==> config.mk <==
export PLATFORM = asap7
export DESIGN_NAME = freq_meter_flat
export DESIGN_NICKNAME = d
export VERILOG_FILES = /design/src/rtl/freq_meter_if.sv /design/src/rtl/freq_meter.sv /design/src/flat_wrapper.sv
export SDC_FILE = /design/constraint.sdc
export NUM_CORES = 1
export LEC_CHECK = 0
export ABC_AREA = 1
export BUFFER_PORTS_ARGS = -buffer_cell BUFx3_ASAP7_75t_R
export CAP_MARGIN = 25
export CORE_MARGIN = 0.75
export CORE_UTILIZATION = 57
export CORNER = TC
export DETAILED_ROUTE_END_ITERATION = 7
export GPL_ROUTABILITY_DRIVEN = 0
export GPL_TIMING_DRIVEN = 1
export PLACE_DENSITY = 0.86
export SETUP_SLACK_MARGIN = 20.0
export SYNTH_ARGS = -nofsm -noshare
export SYNTH_HDL_FRONTEND = slang
export SYNTH_SLANG_ARGS = --single-unit
==> constraint.sdc <==
# times in ps, capacitances in fF
create_clock -name inClock -period 330 [get_ports inClock]
set_input_delay 49.5 -clock inClock [delete_from_list [all_inputs] [get_ports inClock]]
set_output_delay 49.5 -clock inClock [all_outputs]
set_load 2 [all_outputs]
==> src/rtl/freq_meter_if.sv <==
// Measurement bus of the frequency meter: the square-wave input and the
// reported frequency with its status strobes.
interface freq_meter_if;
    logic        sigIn;
    logic [19:0] freq;
    logic        valid;
    logic        timeout;
    logic        overrun;

    modport master (output sigIn, input freq, valid, timeout, overrun);
    modport slave  (input sigIn, output freq, valid, timeout, overrun);
endinterface

==> src/rtl/freq_meter.sv <==
// Measures the period of an asynchronous square wave in inClock cycles and
// reports BASE_SPEED / period in whole Hz via a 32-step restoring divider.
module freq_meter #(
    parameter int unsigned BASE_SPEED = 25000000,
    parameter int unsigned MIN_FREQ   = 1
) (
    input  logic         inClock,
    input  logic         reset,
    freq_meter_if.slave  bus
);
    localparam logic [31:0] TLIM     = 32'(BASE_SPEED / MIN_FREQ);
    localparam logic [31:0] DIVIDEND = 32'(BASE_SPEED);
    localparam logic [31:0] FREQ_MAX = 32'h000F_FFFF;

    typedef enum logic [1:0] {IDLE, MEASURE, DIVIDE, DONE} state_t;

    state_t      state;
    logic        s1, s2, s3;
    logic        edge_det;
    logic [31:0] cnt;
    logic [31:0] divisor;
    logic [31:0] quot;
    logic [31:0] rem;
    logic [4:0]  iter;
    logic [32:0] trial;
    logic [31:0] diff;
    logic        qbit;
    logic [19:0] freq_q;
    logic        valid_q, timeout_q, overrun_q;

    assign edge_det = s2 & ~s3;

    // quot starts as the dividend and is shifted out MSB first while the
    // quotient bits shift in, so it holds the quotient after 32 steps.
    // rem < divisor always, so the subtraction result fits in 32 bits.
    assign trial = {rem, quot[31]};
    assign qbit  = (trial >= {1'b0, divisor});
    assign diff  = trial[31:0] - divisor;

    assign bus.freq    = freq_q;
    assign bus.valid   = valid_q;
    assign bus.timeout = timeout_q;
    assign bus.overrun = overrun_q;

    always_ff @(posedge inClock) begin
        if (reset) begin
            s1  <= 1'b0;
            s2  <= 1'b0;
            s3  <= 1'b0;
            cnt <= '0;
        end else begin
            s1 <= bus.sigIn;
            s2 <= s1;
            s3 <= s2;
            if (edge_det)
                cnt <= 32'd1;
            else if (cnt != TLIM)
                cnt <= cnt + 32'd1;
        end
    end

    always_ff @(posedge inClock) begin
        if (reset) begin
            state     <= IDLE;
            divisor   <= '0;
            quot      <= '0;
            rem       <= '0;
            iter      <= '0;
            freq_q    <= '0;
            valid_q   <= 1'b0;
            timeout_q <= 1'b0;
            overrun_q <= 1'b0;
        end else begin
            valid_q   <= 1'b0;
            overrun_q <= 1'b0;
            case (state)
                IDLE: begin
                    if (edge_det)
                        state <= MEASURE;
                end
                MEASURE: begin
                    if (edge_det) begin
                        divisor <= cnt;
                        quot    <= DIVIDEND;
                        rem     <= '0;
                        iter    <= '0;
                        state   <= DIVIDE;
                    end else if (cnt == TLIM) begin
                        freq_q    <= '0;
                        timeout_q <= 1'b1;
                        valid_q   <= 1'b1;
                        state     <= IDLE;
                    end
                end
                DIVIDE: begin
                    // A new edge abandons the running divide and restarts on
                    // the freshly captured period.
                    if (edge_det) begin
                        divisor   <= cnt;
                        quot      <= DIVIDEND;
                        rem       <= '0;
                        iter      <= '0;
                        overrun_q <= 1'b1;
                    end else begin
                        rem  <= qbit ? diff : trial[31:0];
                        quot <= {quot[30:0], qbit};
                        iter <= iter + 5'd1;
                        if (iter == 5'd31)
                            state <= DONE;
                    end
                end
                DONE: begin
                    freq_q    <= (quot > FREQ_MAX) ? 20'hFFFFF : quot[19:0];
                    valid_q   <= 1'b1;
                    timeout_q <= 1'b0;
                    if (edge_det) begin
                        divisor <= cnt;
                        quot    <= DIVIDEND;
                        rem     <= '0;
                        iter    <= '0;
                        state   <= DIVIDE;
                    end else begin
                        state <= MEASURE;
                    end
                end
                default: state <= IDLE;
            endcase
        end
    end
endmodule

==> src/flat_wrapper.sv <==
// flat-port wrapper written by rule: the top's interface ports become plain ports
module freq_meter_flat 
#(
    parameter int unsigned BASE_SPEED = 25000000,
    parameter int unsigned MIN_FREQ   = 1
)
  (inClock, reset, bus_sigIn, bus_freq, bus_valid, bus_timeout, bus_overrun);
  freq_meter_if bus_i ();
  input  logic inClock;
  input  logic reset;
  input wire logic [$bits(bus_i.sigIn)-1:0] bus_sigIn;
  output wire logic [$bits(bus_i.freq)-1:0] bus_freq;
  output wire logic [$bits(bus_i.valid)-1:0] bus_valid;
  output wire logic [$bits(bus_i.timeout)-1:0] bus_timeout;
  output wire logic [$bits(bus_i.overrun)-1:0] bus_overrun;
  assign bus_i.sigIn = bus_sigIn;
  assign bus_freq = bus_i.freq;
  assign bus_valid = bus_i.valid;
  assign bus_timeout = bus_i.timeout;
  assign bus_overrun = bus_i.overrun;
  freq_meter #(.BASE_SPEED(BASE_SPEED), .MIN_FREQ(MIN_FREQ)) u_core (.inClock(inClock), .reset(reset), .bus(bus_i));
endmodule
==> reports/results.tsv, run 1 <==
stage	metric	value	unit
status	status	finished with violations	
status	violations	negative setup slack	
power_and_ir_drop	combinationalPowerShare	31.6	%
min_path	hold_depth	4	
yosys	synth_ff_type	DFFHQNx1	
power_and_ir_drop	switching_share	36.0	%
clock_tree	cts-htree-levels	4	
power_and_ir_drop	switchingPower	0.000610	W
final_layout	seqCellArea	47.0	um2
yosys	yosysWarnings	1	
sta	grt_setup_unrepaired	yes	
detailed_routing	first_iter_violations	185	
clock_tree	clock_latency	91	ps
worst_setup_path	cp_slowest_cell	DFFHQNx1	
clock_tree	cts_tree	done	
die	fp.dieArea	309	um2
yosys	async_reset_ff_share	0	%
die	placementRows	59	
worst_setup_path	crit_start	u_core.rem[12]	
power_and_ir_drop	ir_drop	0.00535	V
power_and_ir_drop	seqPwrFrac	34.9	%
detailed_routing	wl_m3	1530	um
yosys	syn_area	148	um2
detailed_routing	wire_per_inst	1.94	um
power_and_ir_drop	p_per_area	9680	nW/um2
min_path	hp-class	in2reg	
grt	grt_pass1_vias	10100	
sta	skew	10.4	ps
sta	finalWorstSetupSlack	-16.5	ps
placed_design	placed_cell_area	164	um2
worst_setup_path	max_stage_delay	72	ps
detailed_routing	drc	0	
sta	drv_slew	0	
yosys	syn_avg_cell_area	0.120	um2
final_layout	final_util	68.5	%
final_layout	fillers	1101	
worst_setup_path	critical_path.max_fanout	8	
yosys	synth_fp_nets	1233	
detailed_routing	drtAntennaViolNets	0	
worst_setup_path	crit_path_cell_trace	XNOR2x2 -> NAND2x2 -> NOR2x2 -> AND2x4 -> NAND2x2 -> OAI21x1 -> AOI21x1 -> BUFx3 -> OAI21x1 -> BUFx3 -> BUFx6f -> OAI21x1 -> OAI21x1	
grt	grt_pass1_wl	4800	um
worst_setup_path	r2r-start	u_core.rem[12]	
final_layout	nNetsFinal	1415	
sta	worst_pin_slew	151	ps
clock_tree	clk_pin_slew_worst_paths	26	ps
worst_setup_path	reg2regPathDepth	13	
detailed_routing	wl_m2	1130	um
worst_setup_path	cp.arrival	426	ps
placed_design	place.detailed.hpwl	2100	um
final_layout	multi_input_area	88.2	um2
sta	period_needed	347	ps
sta	relSlewSlack	52.8	%
grt	gr-total-overflow	0	
worst_setup_path	r2r_setup_slack	-17	ps
detailed_routing	wl	2990	um
die	top_level_ports	26	
detailed_routing	dr_wl_m4	270	um
power_and_ir_drop	p_leak	195	nW
detailed_routing	drt_pass1_iterations	4	
die	die_w	17.6	um
die	die_h	17.6	um
sta	finalHoldViolCount	0	
power_and_ir_drop	intPower	0.00108	W
placed_design	dp_cells	1477	
worst_setup_path	critPathKind	reg2reg	
clock_tree	cts.sinks	161	
yosys	post_synth_inst_count	1229	
worst_setup_path	cpMostUsedCell	OAI21x1	
die	core	255	um2
final_layout	drive_above_1_share	31.5	%
final_layout	layoutNonFillerInstCount	1542	
detailed_routing	dr_total_vias	10800	
final_layout	stdcell_area	175	um2
min_path	hp-start	reset	
clock_tree	clk_path_buf_depth	2	
final_layout	antenna_cells	0	
sta	setup_viol	33	
yosys	yosysSeqAreaShare	31.8	%
final_layout	syn_to_final_growth	18.5	%
detailed_routing	vias_per_cell	7.01	
die	start_util	57.8	%
worst_setup_path	start_kind	register	
sta	period_share	105	%
power_and_ir_drop	clkPwrFrac	33.4	%
sta	fmax	2890	MHz
clock_tree	cts_buffers	17	
worst_setup_path	required	409	ps
job	drv_cap	0	
grt	grtUsageTotal	12.1	%
yosys	synth-seq-cells	161	
clock_tree	cts_root_buf	BUFx4	
yosys	netlist-cell-type-count	37	
grt	grt_max_degree	65	
worst_setup_path	worst_setup_path_end_kind	register	
placed_design	portBuffers	25	
[synthesized netlist by cell type (6+ instances only)]
library cell	n	share of area (%)
INVx1	212	6.3
NAND2x1	166	9.8
DFFHQNx1	161	32
NOR2x1	117	6.9
OAI21x1	108	8.5
AOI21x1	90	7.1
AO21x1	43	2.5
AND3x1	39	2.3
XOR2x2	39	4.2
BUFx2	35	1.7
OA211x2	32	2.5
XNOR2x2	26	2.8
AND2x2	23	1.4
AO32x1	20	1.6
OA21x2	20	1.4
NAND2x2	15	1.5
NOR2x2	13	1.3
AOI221x1	12	1.7
INVx2	10	0.40
AND4x1	7	0.48
OR3x1	6	0.36
[routing by layer]
layer  track usage, %  up-vias  part of all wire [%]
M1                  -     4289                     -
M2               28.5     5826                    38
M3               25.3      625                    51
M4               2.17       71                   9.0
M5               2.55        0                   2.3
M6                  0        0                     0
M7                  0        -                     0
[path summary, 6_finish.rpt]
path	end
setup / recovery	u_core.rem[18]
hold / removal	u_core.cnt[0]
setup reg to reg	u_core.rem[18]
hold reg to reg	u_core.s2
[stage by stage]
stage | TNS [ps] | hold WS [ps] | power, W | setup WS, ps
floorplan | -37.6 | 48.9 | 0.00101 | -1.93
global placement | -15.1 | 49.7 | 0.00109 | -2.33
detailed placement | -112 | 50.2 | 0.00109 | -7.57
CTS | -29.2 | 9.56 | 0.00169 | -3.27
global route | -598 | 7.24 | 0.00173 | -22.8
finish | -367 | 9.84 | 0.00169 | -16.5
[cells in the final DEF (no fill, tap or decap), types with 20 or more instances in the layout]
cell type and instances:
AO21x1 43, NOR2x1 104, AO32x1 20, AOI21x1 90, NAND2x1 164, OA211x2 32
DFFHQNx1 160, AND3x1 39, NOR2x2 27, BUFx3 182, OA21x2 20, AND2x2 21
XOR2x2 39, OAI21x1 108, XNOR2x2 26, INVx1 207
[layout make-up]
| type | instances | area share (%) |
|---|---|---|
| clock buffers | 17 | 1.93 |
| clock inverters | 15 | 2.19 |
| inverters | 222 | 5.68 |
| multi-input cells | 803 | 50.4 |
| flip-flops and latches | 161 | 26.8 |
| well taps | 118 | 1.97 |
| repair buffers | 206 | 11.0 |
[power by group through the flow]
stage          combinational, W  sequential, W  clock [W]
4_1_cts                0.000529       0.000592   0.000565
3_5_place_dp           0.000478       0.000615          0
5_1_grt                0.000555       0.000591   0.000586
2_1_floorplan          0.000396       0.000616          0
6_report               0.000536       0.000592   0.000566
3_3_place_gp           0.000475       0.000615          0
[state kept, by name (all words and copies together), names as in the netlist, 2 cells and up]
| name | cells |
|---|---|
| u_core.cnt | 32 |
| u_core.divisor | 32 |
| u_core.quot | 32 |
| u_core.rem | 32 |
| u_core.bus.freq | 20 |
| u_core.iter | 5 |
| u_core.state | 2 |
[cell families (layout without fill, tap and decap cells)]
family                   count (synthesis)  after routing  synth area share, %
AND/OR/NAND/NOR                        401            402                 25.3
AO/OA/AOI/OAI                          328            328                 25.6
adder cells (fa/ha/maj)                  2              2                0.227
flip-flops                             161            161                 31.8
XOR/XNOR                                71             71                 7.77
buffers and inverters                  266            460                 9.30
[worst max-delay path, delay by kind of cell, from the launching register on]
kind | cells | cell delay (ps)
AOI/OAI and AO/OA | 5 | 70
xor gates and xnor gates | 1 | 48
buffers and inverters | 3 | 72
DFF | 1 | 72
and+or+nand+nor | 4 | 68
[repair_timing]
item / 4_1_cts / 5_1_grt
endpoints found under the setup margin: 37 / 36
pin swaps: 35 / 8
cloned: 5 / 0
resized for setup: 25 / 5
hold buffers: 4 / 0
setup buffers: 19 / 5
endpoints found under the hold margin: 2 / 0
Power figures use the tool's default switching activity.
==> inputs of run 2 (changes only) <==
SETUP_SLACK_MARGIN = 40.0   (was 20.0)
==> run 2 against run 1 <==
Compared with the run above:
- the run still ends with negative setup slack unresolved
- clock power is essentially flat
- clock skew grew 4.7 ps
- non-clock buffer count increased by 20
- sequential power barely moved
- power fell by 1.6%
- global-route usage is 0.17 points higher
- final area increased by 1.7%
- sequential share of layout area down 0.45 points
==> reports/results.tsv, run 2 (synthesis gave the netlist of run 1 again) <==
stage	metric	value	unit	change
grt	grt_pass1_wl	4870	um	+1.4%
worst_setup_path	critPathKind	reg2reg		
worst_setup_path	cp_slowest_cell	DFFHQNx1		
sta	fmax	2900	MHz	+0.53%
sta	finalWorstSetupSlack	-14.7	ps	+1.81 ps
worst_setup_path	max_stage_delay	64	ps	-7 ps
sta	drv_slew	0		unchanged
worst_setup_path	crit_path_cell_trace	BUFx3 -> XNOR2x2 -> AND3x1 -> NAND2x1 -> NOR2x1 -> INVx1 -> OAI21x1 -> AOI21x1 -> BUFx3 -> OAI21x1 -> BUFx10 -> NOR2x1 -> OAI21x1		
worst_setup_path	cpLargestDelayFamily	buffers and inverters		
worst_setup_path	start_kind	register		
die	start_util	57.8	%	unchanged
clock_tree	clk_pin_slew_worst_paths	24	ps	-3 ps
final_layout	antenna_cells	0		unchanged
sta	grt_setup_unrepaired	yes		
grt	grt_max_degree	65		unchanged
grt	grt_pass1_vias	10200		+0.60%
detailed_routing	drtAntennaViolNets	0		unchanged
sta	setup_viol	33		unchanged
placed_design	dp_slack	-11.9	ps	-4.35 ps
final_layout	final_util	69.6	%	+1.2 points
placed_design	place.detailed.hpwl	2150	um	+2.3%
worst_setup_path	cp.arrival	414	ps	-12 ps
detailed_routing	wl	3140	um	+5.1%
clock_tree	cts-htree-levels	4		unchanged
clock_tree	cts_root_buf	BUFx4		
detailed_routing	drt_pass1_iterations	4		unchanged
status	violations	negative setup slack		
detailed_routing	first_iter_violations	226		+22%
status	status	finished with violations		
sta	worst_pin_slew	147	ps	-3.81 ps
clock_tree	clk_path_buf_depth	2		unchanged
detailed_routing	dr_wl_m4	246	um	-8.9%
sta	finalHoldViolCount	0		unchanged
clock_tree	clock_latency	94	ps	+3 ps
worst_setup_path	required	399	ps	-10 ps
final_layout	drive_above_1_share	33.1	%	+1.6 points
clock_tree	cts.sinks	161		unchanged
detailed_routing	dr_total_vias	11000		+1.8%
final_layout	nNetsFinal	1435		+1.4%
grt	grtUsageTotal	12.2	%	+0.17 points
die	fp.dieArea	309	um2	unchanged
power_and_ir_drop	finalPower	0.00167	W	-1.6%
die	die_h	17.6	um	unchanged
die	top_level_ports	26		unchanged
detailed_routing	wire_per_inst	2.01	um	+3.7%
worst_setup_path	crit_buf_inv	4		+1
worst_setup_path	worst_setup_path_end_kind	register		
job	drv_cap	0		unchanged
sta	period_needed	345	ps	-1.81 ps
worst_setup_path	critical_path.max_fanout	19		+11
power_and_ir_drop	ir_drop	0.00627	V	+17%
final_layout	syn_to_final_growth	20.5	%	
worst_setup_path	cpMostUsedCell	OAI21x1		
power_and_ir_drop	p_per_area	9360	nW/um2	-3.3%
detailed_routing	wl_m2	1140	um	+1.7%
die	placementRows	59		unchanged
final_layout	final_common_cell	INVx1		
die	core	255	um2	unchanged
grt	gr-total-overflow	0		unchanged
placed_design	placed_cell_area	164	um2	+0.50%
sta	skew	15.1	ps	+4.75 ps
power_and_ir_drop	p_leak	201	nW	+2.9%
min_path	hp-class	in2reg		
detailed_routing	drc	0		unchanged
placed_design	portBuffers	25		unchanged
clock_tree	cts_tree	done		
detailed_routing	wl_m3	1680	um	+10%
die	die_w	17.6	um	unchanged
final_layout	final_cell_mix	206 x INVx1, 202 x BUFx3, 160 x DFFHQNx1		
detailed_routing	vias_per_cell	7.05		+0.54%
sta	relSlewSlack	53.9	%	+1.2 points
final_layout	stdcell_area	178	um2	+1.7%
sta	period_share	104	%	-0.55 points
clock_tree	cts_buffers	17		unchanged
-- run 2: cell types whose count changed in the layout (fill, tap and decap cells not counted), sizes merged --
cell	before	now
CKINVDC	8	10
BUF	223	243
INV	229	227
-- run 2: where the power goes --
group	switching, W	internal (W)	leakage (nW)
registers	0.00000593	0.000586	35.3
clock network	0.000308	0.000258	8.15
logic	0.000288	0.000221	157
-- run 2: cell type report --
type | instances | area (um2)
Timing Repair Buffer | 226 | 21.0
Sequential cell | 161 | 47.0
Fill cell | 1105 | 77.6
Multi-Input combinational cell | 803 | 88.9
Clock buffer | 17 | 3.37
Clock inverter | 15 | 4.27
Inverter | 222 | 9.97
Tap cell | 118 | 3.44
-- run 2: what timing repair did --
item	in CTS	in global routing
setup endpoints to repair	59	68
endpoints found under the hold margin	5	1
hold buffers	4	1
gates resized for setup	13	28
cloned	1	1
setup buffers	12	25
pin swaps	21	33
-- run 2: metal layers --
| layer | vias up | share of wire [%] | track usage [%] |
|---|---|---|---|
| M1 | 4328 | - | - |
| M6 | 0 | 0 | 0 |
| M2 | 5974 | 36 | 28.3 |
| M4 | 63 | 7.8 | 1.63 |
| M7 | - | 0 | 0 |
| M3 | 645 | 54 | 26.6 |
| M5 | 0 | 2.1 | 2.56 |
-- run 2: final timing paths --
path                           from             to  slack, ps  cells past startpoint
setup / recovery  u_core.divisor[0]  u_core.rem[1]        -15                     13
setup reg to reg  u_core.divisor[0]  u_core.rem[1]        -15                     13
hold / removal            bus_sigIn      u_core.s1          6                      4
hold reg to reg           u_core.s1      u_core.s2         47                      1
-- run 2: metrics by stage --
stage          hold WS (ps)  instances  setup TNS (ps)
2_1_floorplan          48.9       1229           -37.6
3_3_place_gp           49.8       1486           -56.7
3_5_place_dp           50.7       1486            -217
4_1_cts                1.60       1535           -79.5
5_1_grt                3.64       1562            -512
6_report               5.68       1562            -267
-- run 2: tightest hold or removal path, delay by kind of cell --
kind / cells / cell delay (ps)
AND/OR/NAND/NOR: 1 / 19
buffers and inverters: 3 / 48
==> inputs of run 3 (changes only) <==
CORE_UTILIZATION = 44   (was 57)
PLACE_DENSITY = 0.69   (was 0.86)
clock period = 360 ps   (was 330 ps; I/O delays follow)
==> run 3 against run 2 <==
Compared with the run above:
- the flow now finishes without violations
- global-route usage is 3.2 points lower
- non-clock buffer count is 66 lower
- clock-buffer cell count is 6 higher
- worst hold slack better by 12 ps
- first-iteration DRC count is 12% lower
- critical path type unchanged
- largest cell class unchanged
==> reports/results.tsv, run 3 (synthesis gave the netlist of run 1 again) <==
stage	metric	value	unit	change
grt	grt_max_degree	65		unchanged
min_path	hold_end	u_core.cnt[0]		
worst_setup_path	required	432	ps	+33 ps
power_and_ir_drop	combinationalPowerShare	31.6	%	+1.1 points
sta	tns	0	ps	+267 ps
worst_setup_path	r2r_setup_slack	12	ps	+27 ps
sta	skew	6.49	ps	-8.63 ps
sta	period_share	96.5	%	-7.9 points
clock_tree	cts.sinks	161		unchanged
clock_tree	cts_root_buf	BUFx4		
worst_setup_path	start_kind	register		
worst_setup_path	critical_path.max_fanout	7		-12
detailed_routing	wl	2860	um	-8.9%
die	top_level_ports	26		unchanged
detailed_routing	vias_per_cell	6.83		-3.1%
die	start_util	44.6	%	-13 points
final_layout	final_util	51.5	%	-18 points
power_and_ir_drop	intPower	0.00106	W	-0.30%
final_layout	antenna_cells	0		unchanged
die	die_w	19.8	um	+13%
sta	fmax	2880	MHz	-0.82%
grt	gr-total-overflow	0		unchanged
sta	finalHoldViolCount	0		unchanged
sta	setup_viol	0		-100%
detailed_routing	drtAntennaViolNets	0		unchanged
placed_design	portBuffers	25		unchanged
min_path	hold_depth	4		unchanged
clock_tree	clk_pin_slew_worst_paths	18	ps	-6 ps
min_path	hp-class	in2reg		
clock_tree	cts-htree-levels	4		unchanged
min_path	hp-start	reset		
clock_tree	cts_tree	done		
grt	grt_pass1_wl	4530	um	-7.0%
power_and_ir_drop	p_per_area	9170	nW/um2	-2.1%
placed_design	place.detailed.hpwl	2080	um	-3.6%
die	die_h	19.8	um	+13%
clock_tree	cts_buffers	17		unchanged
power_and_ir_drop	switching_share	32.1	%	-4.0 points
sta	period_needed	348	ps	+2.83 ps
sta	grt_setup_unrepaired	yes		
worst_setup_path	rr_endpoint	u_core.rem[12]		
final_layout	final_cell_mix	206 x INVx1, 160 x DFFHQNx1, 158 x NAND2x1		
power_and_ir_drop	seqPwrFrac	34.9	%	-0.6 points
sta	drv_slew	0		unchanged
detailed_routing	first_iter_violations	200		-12%
power_and_ir_drop	clkPwrFrac	33.5	%	-0.5 points
detailed_routing	wire_per_inst	1.90	um	-5.7%
worst_setup_path	cp.arrival	419	ps	+5 ps
grt	grt_pass1_vias	9413		-7.5%
final_layout	syn_to_final_growth	15.5	%	
sta	worst_pin_slew	162	ps	+15.0 ps
clock_tree	clk_path_buf_depth	2		unchanged
grt	grtUsageTotal	9.05	%	-3.2 points
detailed_routing	drc	0		unchanged
final_layout	final_common_cell	INVx1		
final_layout	nNetsFinal	1368		-4.7%
clock_tree	clock_latency	88	ps	-7 ps
power_and_ir_drop	ir_drop	0.00395	V	-37%
die	placementRows	67		+14%
power_and_ir_drop	switchingPower	0.000502	W	-17%
job	drv_cap	0		unchanged
die	core	331	um2	+30%
worst_setup_path	critPathKind	reg2reg		
detailed_routing	dr_total_vias	10300		-6.3%
worst_setup_path	worst_setup_path_end_kind	register		
detailed_routing	drt_pass1_iterations	4		unchanged
final_layout	drive_above_1_share	29.4	%	-3.7 points
worst_setup_path	r2r-start	u_core.divisor[8]		
die	fp.dieArea	393	um2	+27%
power_and_ir_drop	p_leak	186	nW	-7.2%
sta	relSlewSlack	49.3	%	-4.7 points
worst_setup_path	reg2regPathDepth	12		-1
status	status	finished, final reports clean		
[run 3: timing repair]
action	CTS	global route
gates cloned	5	1
pin swaps	42	24
endpoints found under the setup margin	34	52
hold buffers	3	0
setup buffers	45	26
endpoints found under the hold margin	2	0
resized for setup	32	8
[run 3: cell type report]
class / instances / area (um2)
inverter: 222 / 9.94
clock buffer: 23 / 4.84
fill: 1688 / 161
timing repair buffer: 160 / 15.2
clock inverter: 8 / 1.56
multi-input combinational: 802 / 88.1
tap: 134 / 3.91
sequential: 161 / 47.0
[run 3: worst max path at each step]
stage,start,end,cells after the start
detailed placement,u_core.divisor[12],u_core.rem[8],12
global route,u_core.divisor[14],u_core.rem[17],14
global placement,u_core.divisor[12],u_core.rem[10],12
CTS,u_core.divisor[14],u_core.rem[8],13
finish,u_core.divisor[8],u_core.rem[12],12
floorplan,u_core.rem[14],u_core.rem[17],12
[run 3: worst max-delay path, stage by stage (launching register included)]
cell and delay (ps):
DFFHQNx1 70, XNOR2x1 39, AND2x2 30, AO21x2 29
INVx2 10, OAI21x1 15, AOI21x1 20, NOR2x1 18
NOR2x2 24, BUFx3 27, BUFx3 20, OAI21x1 12
OAI21x1 17
[run 3: power by group through the flow]
stage / clock network [W] / logic [W] / registers (W)
final: 0.000524 / 0.000495 / 0.000545
after global routing: 0.000545 / 0.000513 / 0.000544
after detailed placement: 0 / 0.000404 / 0.000564
after CTS: 0.000528 / 0.000466 / 0.000545
after global placement: 0 / 0.000403 / 0.000564
after floorplan: 0 / 0.000363 / 0.000565
[run 3: per-stage QoR]
step	hold WS (ps)	instances	cell area, um2	total power [W]	setup WS, ps
global route	11.0	1510	170	0.00160	4.46
global placement	49.3	1399	156	0.000967	4.97
CTS	12.8	1483	168	0.00154	14.8
floorplan	48.9	1229	148	0.000927	27.1
detailed placement	50.9	1399	156	0.000968	1.55
finish	17.3	1510	170	0.00156	12.5
[run 3: per-layer routing]
layer	track usage [%]	vias to the layer above	routed length [um]
M5	1.58	0	46
M3	17.6	415	1380
M7	0	-	0
M2	22.4	5662	1230
M1	-	4193	-
M4	2.49	42	206
M6	0	0	0
